==> src/rtl/sram_port_arbiter.sv <==
// Shared-port front end for the delay-line SRAM: independent read and write channels,
// each arbitrating N_PORTS requesters. Define SRAM_ARB_FIXED_PRIORITY_EN for fixed priority.
module sram_port_arbiter #(
   parameter int N_PORTS = 4,
   parameter int ADDR_W  = 14,
   parameter int DATA_W  = 16,
   parameter int TIMEOUT = 15
) (
   input  logic                        clk,
   input  logic                        reset,
   input  logic [N_PORTS-1:0]          rd_req,
   input  logic [N_PORTS*ADDR_W-1:0]   rd_addr,
   output logic [N_PORTS-1:0]          rd_ack,
   output logic                        rd_err,
   output logic [DATA_W-1:0]           rd_data,
   input  logic [N_PORTS-1:0]          wr_req,
   input  logic [N_PORTS*ADDR_W-1:0]   wr_addr,
   input  logic [N_PORTS*DATA_W-1:0]   wr_data,
   output logic [N_PORTS-1:0]          wr_ack,
   output logic                        wr_err,
   output logic                        mem_read,
   output logic [ADDR_W-1:0]           mem_read_addr,
   input  logic [DATA_W-1:0]           mem_data_out,
   input  logic                        mem_read_ready,
   input  logic                        mem_invalid_read,
   output logic                        mem_write,
   output logic [ADDR_W-1:0]           mem_write_addr,
   output logic [DATA_W-1:0]           mem_data_in,
   input  logic                        mem_write_ready,
   input  logic                        mem_invalid_write
);
   // state | meaning
   // IDLE  | waiting for a request while memory is ready; picks and latches winner
   // ISSUE | strobe high for one cycle, watchdog loaded
   // WAIT  | waiting for invalid pulse, ready low->high, or watchdog expiry
   // GAP   | one quiet cycle covering the memory's post-completion busy cycle
   localparam int IW = $clog2(N_PORTS);
   localparam int TW = $clog2(TIMEOUT + 1);

   typedef enum logic [1:0] {IDLE, ISSUE, WAIT, GAP} state_t;

   // Channel 0 is read, channel 1 is write; the FSMs are identical.
   for (genvar c = 0; c < 2; c++) begin : g_ch
      localparam bit IS_RD = (c == 0);

      logic [N_PORTS-1:0]        req;
      logic [N_PORTS*ADDR_W-1:0] req_addr;
      logic [N_PORTS*DATA_W-1:0] req_data;
      logic                      mem_ready;
      logic                      mem_invalid;

      state_t                    state, state_nxt;
      logic [IW-1:0]             win, idx_q;
      logic                      any_req, grant, ack_ok, ack_bad;
      logic                      seen_low, strobe, err;
      logic [ADDR_W-1:0]         sel_addr, addr_q;
      logic [DATA_W-1:0]         sel_data, data_q;
      logic [N_PORTS-1:0]        ack;
      logic [TW-1:0]             wdog;

      assign req         = IS_RD ? rd_req : wr_req;
      assign req_addr    = IS_RD ? rd_addr : wr_addr;
      assign req_data    = IS_RD ? '0 : wr_data;
      assign mem_ready   = IS_RD ? mem_read_ready : mem_write_ready;
      assign mem_invalid = IS_RD ? mem_invalid_read : mem_invalid_write;

`ifdef SRAM_ARB_FIXED_PRIORITY_EN
      always_comb begin
         win     = '0;
         any_req = 1'b0;
         for (int i = N_PORTS - 1; i >= 0; i--) begin
            if (req[i]) begin
               win     = IW'(i);
               any_req = 1'b1;
            end
         end
      end
`else
      logic [IW-1:0] rr_ptr;
      logic [IW-1:0] cand;

      // Scan downward so the candidate closest to the pointer is the last one written.
      always_comb begin
         win     = '0;
         any_req = 1'b0;
         cand    = '0;
         for (int i = N_PORTS - 1; i >= 0; i--) begin
            cand = IW'((int'(rr_ptr) + i) % N_PORTS);
            if (req[cand]) begin
               win     = cand;
               any_req = 1'b1;
            end
         end
      end

      always_ff @(posedge clk) begin
         if (reset)
            rr_ptr <= '0;
         else if (grant)
            rr_ptr <= (win == IW'(N_PORTS - 1)) ? '0 : win + IW'(1);
      end
`endif

      always_comb begin
         sel_addr = '0;
         sel_data = '0;
         for (int i = 0; i < N_PORTS; i++) begin
            if (win == IW'(i)) begin
               sel_addr = req_addr[i*ADDR_W +: ADDR_W];
               sel_data = req_data[i*DATA_W +: DATA_W];
            end
         end
      end

      always_ff @(posedge clk) begin
         if (reset)
            state <= IDLE;
         else
            state <= state_nxt;
      end

      always_comb begin
         state_nxt = state;
         grant     = 1'b0;
         ack_ok    = 1'b0;
         ack_bad   = 1'b0;
         case (state)
            IDLE: begin
               if (any_req && mem_ready) begin
                  grant     = 1'b1;
                  state_nxt = ISSUE;
               end
            end
            ISSUE: state_nxt = WAIT;
            WAIT: begin
               if (mem_invalid)
                  ack_bad = 1'b1;
               else if (seen_low && mem_ready)
                  ack_ok = 1'b1;
               else if (wdog == TW'(1))
                  ack_bad = 1'b1;
               if (ack_ok || ack_bad)
                  state_nxt = GAP;
            end
            GAP:     state_nxt = IDLE;
            default: state_nxt = IDLE;
         endcase
      end

      always_ff @(posedge clk) begin
         if (reset) begin
            idx_q    <= '0;
            addr_q   <= '0;
            data_q   <= '0;
            strobe   <= 1'b0;
            ack      <= '0;
            err      <= 1'b0;
            seen_low <= 1'b0;
            wdog     <= '0;
         end else begin
            strobe <= grant;
            ack    <= '0;
            err    <= 1'b0;
            if (grant) begin
               idx_q  <= win;
               addr_q <= sel_addr;
               data_q <= sel_data;
            end
            if (state == ISSUE) begin
               seen_low <= 1'b0;
               wdog     <= TW'(TIMEOUT);
            end
            if (state == WAIT) begin
               wdog <= wdog - TW'(1);
               if (!mem_ready)
                  seen_low <= 1'b1;
            end
            if (ack_ok || ack_bad) begin
               ack <= N_PORTS'(1) << idx_q;
               err <= ack_bad;
               if (ack_ok && IS_RD)
                  data_q <= mem_data_out;
            end
         end
      end
   end

   assign mem_read       = g_ch[0].strobe;
   assign mem_read_addr  = g_ch[0].addr_q;
   assign rd_ack         = g_ch[0].ack;
   assign rd_err         = g_ch[0].err;
   assign rd_data        = g_ch[0].data_q;
   assign mem_write      = g_ch[1].strobe;
   assign mem_write_addr = g_ch[1].addr_q;
   assign mem_data_in    = g_ch[1].data_q;
   assign wr_ack         = g_ch[1].ack;
   assign wr_err         = g_ch[1].err;
endmodule

==> config.mk <==
export PLATFORM = asap7
export DESIGN_NAME = sram_port_arbiter
export DESIGN_NICKNAME = d
export VERILOG_FILES = /design/src/rtl/sram_port_arbiter.sv
export SDC_FILE = /design/constraint.sdc
export NUM_CORES = 1
export LEC_CHECK = 0
export ABC_AREA = 0
export BUFFER_PORTS_ARGS = -buffer_cell BUFx2_ASAP7_75t_R
export CORE_ASPECT_RATIO = 1.4
export CORE_MARGIN = 0.75
export CORE_UTILIZATION = 45
export CORNER = WC
export CTS_CLUSTER_SIZE = 10
export DETAILED_ROUTE_END_ITERATION = 6
export PLACE_DENSITY_LB_ADDON = 0.08
export SKIP_LAST_GASP = 1
export SYNTH_ARGS = -nofsm -noshare
export SYNTH_HDL_FRONTEND = slang
export SYNTH_SLANG_ARGS = --single-unit
==> constraint.sdc <==
# times in ps, capacitances in fF
create_clock -name clk -period 411 [get_ports clk]
set_clock_uncertainty 20 [all_clocks]
set_input_delay 123.3 -clock clk [delete_from_list [all_inputs] [get_ports clk]]
set_output_delay 123.3 -clock clk [all_outputs]
set_load 0.5 [all_outputs]
==> results of run 1 <==
## flip-flops by register name, indices dropped and copies added, names as in the netlist
name	count
g_ch.wdog	8
mem_write	1
wr_ack	4
g_ch.state	4
mem_read_addr	14
mem_data_in	16
wr_err	1
rd_data	16
g_ch.seen_low	2
g_ch.rr_ptr	4
mem_read	1
rd_ack	4
mem_write_addr	14
rd_err	1
g_ch.idx_q	4
## layout make-up
| type | count | area share, % |
|---|---|---|
| inverters | 102 | 4.329 |
| clock buffers | 10 | 1.235 |
| well taps | 114 | 3.027 |
| flip-flops and latches | 94 | 24.96 |
| repair buffers | 350 | 24.83 |
| clock inverters | 6 | 1.394 |
| multi-input cells | 393 | 40.22 |
## cell families (layout without fill, tap and decap cells)
| family | count (synthesis) | count (layout) |
|---|---|---|
| AOI/OAI and AO/OA | 303 | 305 |
| xor gates and xnor gates | 3 | 3 |
| DFF | 94 | 94 |
| and+or+nand+nor | 79 | 85 |
| buffers and inverters | 156 | 468 |
## per-stage QoR
stage	setup WS [ps]	instances	hold slack [ps]	total power [mW]	cell area, um2
detailed placement	-97.73	1040	69.62	0.5052	104.8
finish	-39.77	1069	26.25	0.6581	109.8
global route	-50.05	1069	15.88	0.6791	109.8
floorplan	-30.80	635	65.71	0.4361	79.88
CTS	-36.52	1069	21.80	0.6598	109.7
global placement	-92.94	1040	67.38	0.5027	104.8
## how the worst min path moves through the flow
stage	start	to	slack (ps)	depth (start not counted)
after floorplan	g_ch[0].idx_q[1]$_SDFFE_PP0P_	rd_ack[1]$_SDFF_PP0_	66	1
after global placement	g_ch[0].idx_q[1]$_SDFFE_PP0P_	rd_ack[1]$_SDFF_PP0_	67	1
after detailed placement	g_ch[0].idx_q[1]$_SDFFE_PP0P_	rd_ack[0]$_SDFF_PP0_	70	1
after CTS	mem_data_out[0]	rd_data[0]$_SDFF_PP0_	22	2
after global routing	mem_data_out[0]	rd_data[0]$_SDFF_PP0_	16	2
final	mem_data_out[0]	rd_data[0]$_SDFF_PP0_	26	2
## placed cells by master (no fill, tap or decap), drive strengths merged
cell type / count
OR4: 2
OA21: 99
OR3: 6
NOR2: 8
OR2: 2
AO222: 35
AO22: 16
AND2: 26
AOI21: 3
OAI22: 1
XNOR2: 1
OA22: 1
NAND2: 15
AND3: 20
AOI211: 7
OA211: 56
AND4: 2
OAI21: 5
AND5: 2
NAND3: 2
BUF: 360
AO221: 3
CKINVDC: 4
AO32: 8
DFFHQN: 94
XOR2: 2
AO21: 71
INV: 104
## power by group
group          total, mW  internal (mW)  switching (mW)
clock network      0.149         0.0612          0.0878
registers          0.251          0.241         0.00940
logic              0.258          0.150           0.107
## routing by layer
metal	vias to the layer above	GRT usage [%]	wire length [um]
M5	0	5.125	134
M1	2945	-	-
M6	0	0	0
M7	-	0	0
M3	544	27.33	1179
M2	3860	23.14	721
M4	154	4.717	238
## repair_timing
item                       in CTS  in global routing
pin swaps                      23                 11
setup endpoints to repair      48                 49
gates resized for setup        14                  3
cloned                          9                  0
setup buffers                   4                  0
==> out/metrics.cfg, run 1 <==
[synthesis]
syn_area_um2 = 78.99
synth_comb_area_leader = compound AO/OA/AOI/OAI gates
syn-mean-instance-area_um2 = 0.1244
ys_seq_area_share_pct = 34.70
synth_top_area_share_pct = 34.70
async_flop_share_pct = 0
synthFlopType = DFFHQNx1
ys_types = 32
synth_seq_cells = 94
yosys.area.top_type = DFFHQNx1
synth-simple-area-share_pct = 9.228
synth_xor_area_share_pct = 0.6091
synthCells = 635
synth.most_common_cell = INVx1
yosys_warnings = 1
synthAdderAreaFrac_pct = 0
synth_commonest_cells = INVx1, OA21x2, DFFHQNx1, AO21x1, OA211x2
netlist_top_cells_area = DFFHQNx1, OA21x2, OA211x2
synth-compound-area-share_pct = 43.91
syn_nets = 841

[route]
drtPass1Iterations = 4
drc = 0
routed_via_density = 7.019
wl_per_cell_um = 2.126
num_vias = 7503
drtIter0Drc = 136
routed_wl_mm = 2.273
ant_nets = 0

[worst_setup_path]
crit_required_ps = 470
rr_endpoint = mem_data_in[14]$_SDFFE_PP0P_
critPathLaunch = g_ch[1].rr_ptr[0]$_SDFFE_PP0P_
crit_path_end = mem_data_in[14]$_SDFFE_PP0P_
cp_num_buf_inv = 2
crit_slowest_cell = DFFHQNx1
crit_path_max_incr_delay_ps = 94
worst-path-stages = 8
worstPathCellList = BUFx3 -> NAND2x2 -> AO21x2 -> BUFx6f -> OA21x2 -> AND2x2 -> AO222x2 -> OA21x2
cp_max_fo = 22
r2r_cells = 8
start_kind = register
reg2reg_setup_slack_ps = -40
end_kind = register
worstReg2RegStart = g_ch[1].rr_ptr[0]$_SDFFE_PP0P_
path_common_cell = OA21x2
critPathKind = register to register
critPathArrivalTime_ps = 510
critPathTopFamily = compound AO/OA/AOI/OAI gates

[pwr]
p_leak_nw = 1388
ir_worst_vdd_mv = 4.480
power.density_mw_per_mm2 = 5993

[sta]
maxSlewHeadroom_pct = 60.15
slew_violations = 0
rsz0062_at_grt = yes
fin_crit_sh_pct = 109.7
setup_tns_ps = -1404
setup_viol = 46
hold_viol = 0
fin_ws_ps = -39.77
min_period_ps = 450.8
fmax_mhz = 2218
worst_slew_pin_slew_ps = 127.5

[clock_tree]
clk_pin_slew_ps = 51
cts_tree = built
hold_buffers = 0
root_buffer = BUFx4
numCtsBuffers = 9
clockBufferDepth = 2
clock_sinks = 94
insertion_delay_ps = 100
cts_max_level = 3

[global_route]
grt_max_degree = 28
grt_util_all_layers_pct = 12.44
grt_pass1_vias = 7559
grt-ovfl-total = 0
grt_pass1_wl_mm = 3.528

[finish]
drive_gt1_share_pct = 62.72
n_antenna_cell = 0
nets = 1156
area_delta_synth_final_pct = 39.00
seqCellArea_um2 = 27.41
utilization_pct = 63.83
nFillCells = 1016
multi_input_area_um2 = 44.16

[die]
rows = 57
die_h_um = 17.18
coreArea_um2 = 172.0
ios = 278
die_x_um = 12.70
start_util_pct = 45.92
dieArea_um2 = 218.1

[outcome]
status = complete, but fails checks
violations = negative setup slack

[place]
gp_congestion = 0.6064
place.detailed.hpwl_mm = 1.745
io_buffers = 277

[hold_path]
hold_path_class = input port to register

[flow_run]
drv_cap = 0

Note: power is estimated with default switching activity, not from simulation.
==> inputs of run 2 (changes only) <==
--- a/constraint.sdc
+++ b/constraint.sdc
@@ -4,3 +4,3 @@
 set_input_delay 123.3 -clock clk [delete_from_list [all_inputs] [get_ports clk]]
 set_output_delay 123.3 -clock clk [all_outputs]
-set_load 0.5 [all_outputs]
+set_load 10 [all_outputs]
==> run 2 against run 1 <==
Net effect: the run still ends with negative setup slack unresolved; die area unchanged; sequential power about the same; global-route usage about the same; utilization increased by 1.7 points; wire length increased by 0.84%; total power increased by 9.8%; critical endpoint unchanged; largest cell class unchanged; largest power group unchanged.
==> out/metrics.cfg, run 2 (synthesized netlist as in run 1, its figures left out) <==
[finish]
utilization_pct = 65.57
final_common_cell = BUFx2
layout_common_cells = BUFx2, OA21x2, DFFHQNx1
nets = 1156
n_antenna_cell = 0
drive_gt1_share_pct = 63.25
area_delta_synth_final_pct = 42.80

[worst_setup_path]
critPathLaunch = g_ch[1].rr_ptr[0]$_SDFFE_PP0P_
critPathKind = register to register
end_kind = register
worstReg2RegStart = g_ch[1].rr_ptr[0]$_SDFFE_PP0P_
cp_max_fo = 22
crit_required_ps = 470
critPathArrivalTime_ps = 511
start_kind = register

[pwr]
p_int_uw = 464.0
swShare_pct = 35.56
p_leak_nw = 1534
power.density_mw_per_mm2 = 6405
seqPwrFrac_pct = 34.8
clockPowerShare_pct = 20.6
pwr-share-comb_pct = 44.6
p_switching_uw = 256.9
ir_worst_vdd_mv = 4.575

[sta]
fin_ws_ps = -41.11
worst_slew_pin_slew_ps = 131.0
hold_viol = 0
min_period_ps = 452.1
whs_ps = 25.47
slew_violations = 0
rsz0062_at_grt = yes
fin_crit_sh_pct = 110.0
fmax_mhz = 2212
maxSlewHeadroom_pct = 59.06
setup_viol = 46

[flow_run]
drv_cap = 0

[die]
start_util_pct = 45.92
die_h_um = 17.18
dieArea_um2 = 218.1
die_x_um = 12.70
rows = 57
ios = 278
coreArea_um2 = 172.0

[clock_tree]
cts_tree = built
clk_pin_slew_ps = 52
insertion_delay_ps = 101
hold_buffers = 0
clock_sinks = 94
root_buffer = BUFx4
clockBufferDepth = 2
numCtsBuffers = 9
cts_max_level = 3

[route]
drtPass1Iterations = 4
routed_via_density = 7.102
drtIter0Drc = 167
wl_per_cell_um = 2.144
ant_nets = 0
drc = 0
routed_wl_mm = 2.292
num_vias = 7592

[place]
place.detailed.hpwl_mm = 1.745
gp_congestion = 0.6064
io_buffers = 277

[global_route]
grt-ovfl-total = 0
grt_pass1_wl_mm = 3.537
grt_pass1_vias = 7578
grt_util_all_layers_pct = 12.48
grt_max_degree = 28

[outcome]
status = complete, but fails checks
violations = negative setup slack

[hold_path]
hp-start = mem_data_out[0]
hold_path_class = input port to register

==> run 2: power by group through the flow <==
stage	Sequential (mW)	Clock [mW]	Combinational, mW
after floorplan	0.260	0	0.227
after global placement	0.260	0	0.294
after detailed placement	0.260	0	0.296
after CTS	0.251	0.151	0.314
after global routing	0.253	0.157	0.333
final	0.251	0.149	0.322
==> run 2: cell type report <==
class,count,area [um2]
fill,991,59.22
multi-input combinational,393,44.16
timing repair buffer,350,30.20
sequential,94,27.41
inverter,102,4.826
tap,114,3.324
clock inverter,6,1.531
clock buffer,10,1.356
==> run 2: final timing paths <==
kind | cells after the start | to | slack, ps
min | 2 | rd_data[0]$_SDFF_PP0_ | 25
max reg2reg | 8 | mem_data_in[14]$_SDFFE_PP0P_ | -41
min reg2reg | 1 | wr_ack[0]$_SDFF_PP0_ | 65
max | 8 | mem_data_in[14]$_SDFFE_PP0P_ | -41
==> run 2: timing repair <==
item / in CTS / in global routing
setup buffers: 4 / 0
endpoints found under the setup margin: 101 / 106
cloned: 9 / 0
gates resized for setup: 69 / 88
pin swaps: 23 / 11
==> run 2: metrics by stage <==
stage | area [um2] | instances | total power [mW] | TNS (ps) | setup slack (ps)
2_1_floorplan | 79.88 | 635 | 0.4868 | -1107 | -30.80
3_3_place_gp | 104.8 | 1040 | 0.5539 | -4856 | -92.94
3_5_place_dp | 104.8 | 1040 | 0.5563 | -5010 | -97.73
4_1_cts | 110.5 | 1069 | 0.7159 | -1250 | -36.52
5_1_grt | 112.8 | 1069 | 0.7433 | -1808 | -50.05
6_report | 112.8 | 1069 | 0.7225 | -1420 | -41.11
==> run 2: critical path, stage by stage (launching register included) <==
cell and delay, ps:
DFFHQNx1 94, BUFx3 41, NAND2x2 18, AO21x2 41
BUFx6f 39, OA21x2 56, AND2x2 49, AO222x2 43
OA21x2 31
==> run 2: metal layers <==
metal	routed length (um)	part of all wire, %	global-route usage (%)
M2	726	32	23.23
M6	0	0	0
M7	0	0	0
M3	1195	52	27.51
M4	236	10	4.589
M5	133	5.8	5.107
==> inputs of run 3 (changes only) <==
- CORE_UTILIZATION: 45 -> 49
- SLEW_MARGIN: not set -> 0
- clock period: 411 -> 485 ps (I/O delays scaled with it)
==> run 3 against run 2 <==
Net effect: the flow now finishes without violations; cell count fell by 2.9%; clock power fell by 16%; final area fell by 6.1%; first-iteration DRC count is 7.8% higher; sequential power down 15%; die area decreased by 7.3%; wire length down 12%; critical endpoint is now mem_data_in[0]$_SDFFE_PP0P_; largest cell class unchanged; highest routed layer unchanged.
==> out/metrics.cfg, run 3 (synthesized netlist as in run 1, its figures left out) <==
[pwr]
swShare_pct = 34.82
power.density_mw_per_mm2 = 5503
total_power_uw = 583.1
seqPwrFrac_pct = 36.7
ir_worst_vdd_mv = 3.116
clockPowerShare_pct = 21.5
p_leak_nw = 1312
p_int_uw = 378.7
p_switching_uw = 203.1
pwr-share-comb_pct = 41.8

[finish]
postLayoutCellArea_um2 = 106.0
drive_gt1_share_pct = 60.56
final_common_cell = BUFx2
seqCellArea_um2 = 27.41
nFillCells = 892
layout_common_cells = BUFx2, INVx1, OA21x2
nets = 1129
area_delta_synth_final_pct = 34.13
instances_no_fill = 1038
n_antenna_cell = 0
multi_input_area_um2 = 42.46

[worst_setup_path]
crit_slowest_cell = DFFHQNx1
end_kind = register
critPathArrivalTime_ps = 536
path_common_cell = AO21x1
crit_required_ps = 561
worstReg2RegStart = g_ch[1].rr_ptr[0]$_SDFFE_PP0P_
crit_path_max_incr_delay_ps = 110
r2r_cells = 7
worstPathCellList = NAND2x1 -> AO21x1 -> OAI21x1 -> BUFx6f -> AO21x1 -> AO222x2 -> OA21x2
critPathKind = register to register
cp_max_fo = 30
rr_endpoint = mem_data_in[0]$_SDFFE_PP0P_
start_kind = register
reg2reg_setup_slack_ps = 25

[sta]
slew_violations = 0
rsz0062_at_grt = no
min_period_ps = 459.8
setup_viol = 0
fmax_mhz = 2175
fin_ws_ps = 25.20
hold_viol = 0
worst_slew_pin_slew_ps = 131.0
maxSlewHeadroom_pct = 59.06
fin_crit_sh_pct = 94.80

[hold_path]
whs_path_depth = 2
hold_end = rd_data[15]$_SDFF_PP0_
hp-start = mem_data_out[15]
hold_path_class = input port to register

[global_route]
grt-ovfl-total = 0
grt_max_degree = 33
grt_util_all_layers_pct = 11.97
grt_pass1_vias = 7221
grt_pass1_wl_mm = 3.198

[die]
dieArea_um2 = 202.1
rows = 55
start_util_pct = 49.75
ios = 278
coreArea_um2 = 158.8
die_h_um = 16.52
die_x_um = 12.23

[route]
wl_m4_um = 232
ant_nets = 0
drtPass1Iterations = 4
drtIter0Drc = 180
routed_wl_mm = 2.008
top_layer = M5
routed_via_density = 6.943
drt-m2-wl_um = 658
wl_per_cell_um = 1.934
num_vias = 7207
drc = 0
routed-wl-m3_um = 982

[clock_tree]
hold_buffers = 0
numCtsBuffers = 9
clockBufferDepth = 2
clk_pin_slew_ps = 49
cts_setup_buffers = 0
cts_max_level = 3
cts_tree = built
root_buffer = BUFx4
clock_sinks = 94
post_cts_resized = 0
insertion_delay_ps = 98

[place]
io_buffers = 277
place.detailed.hpwl_mm = 1.666
gp_congestion = 0.5961
dp_cells = 1022
place_area_um2 = 103.0
dpl_worst_slack_ps = -35.42

[outcome]
status = finished, final reports clean

[flow_run]
drv_cap = 0

## run 3: critical path, delay by kind of cell (launching register included)
family	cells	cell delay (ps)
AOI/OAI and AO/OA	5	233
DFF	1	110
buffers and inverters	1	50
and+or+nand+nor	1	36
## run 3: per-layer routing
| metal | up-vias | GRT usage (%) |
|---|---|---|
| M1 | 2881 | - |
| M2 | 3673 | 22.91 |
| M3 | 505 | 24.90 |
| M4 | 148 | 5.263 |
| M5 | 0 | 5.318 |
| M6 | 0 | 0 |
| M7 | - | 0 |
## run 3: area by class of cell
class | count | share of cell area [%]
tap | 110 | 3.027
multi-input combinational | 385 | 40.07
clock inverter | 5 | 1.335
sequential | 94 | 25.87
clock buffer | 11 | 1.472
inverter | 102 | 4.225
timing repair buffer | 331 | 24.00
## run 3: worst max path at each step
stage / from / endpoint / slack, ps / cells after the start
detailed placement: wr_req[0] / mem_data_in[6]$_SDFFE_PP0P_ / -35 / 9
global placement: wr_req[0] / mem_data_in[6]$_SDFFE_PP0P_ / -31 / 9
floorplan: wr_req[0] / mem_data_in[15]$_SDFFE_PP0P_ / 13 / 7
CTS: g_ch[1].rr_ptr[0]$_SDFFE_PP0P_ / mem_write_addr[13]$_SDFFE_PP0P_ / 29 / 7
finish: g_ch[1].rr_ptr[0]$_SDFFE_PP0P_ / mem_data_in[0]$_SDFFE_PP0P_ / 25 / 7
global route: g_ch[1].rr_ptr[0]$_SDFFE_PP0P_ / mem_write_addr[13]$_SDFFE_PP0P_ / 10 / 7
## run 3: power groups by stage
stage / Combinational, mW / Clock, mW / Sequential [mW]
after floorplan: 0.189 / 0 / 0.220
after global placement: 0.241 / 0 / 0.222
after detailed placement: 0.243 / 0 / 0.222
after CTS: 0.244 / 0.127 / 0.214
after global routing: 0.254 / 0.133 / 0.215
final: 0.244 / 0.125 / 0.214
## run 3: per-stage QoR
step | TNS [ps] | hold WS [ps] | util [%]
after global placement | -1013 | 67.97 | 64.86
after floorplan | 0 | 65.71 | -
after detailed placement | -1222 | 69.64 | 64.86
after global routing | 0 | 41.92 | 66.73
after CTS | 0 | 47.72 | 66.73
final | 0 | 50.33 | 66.73
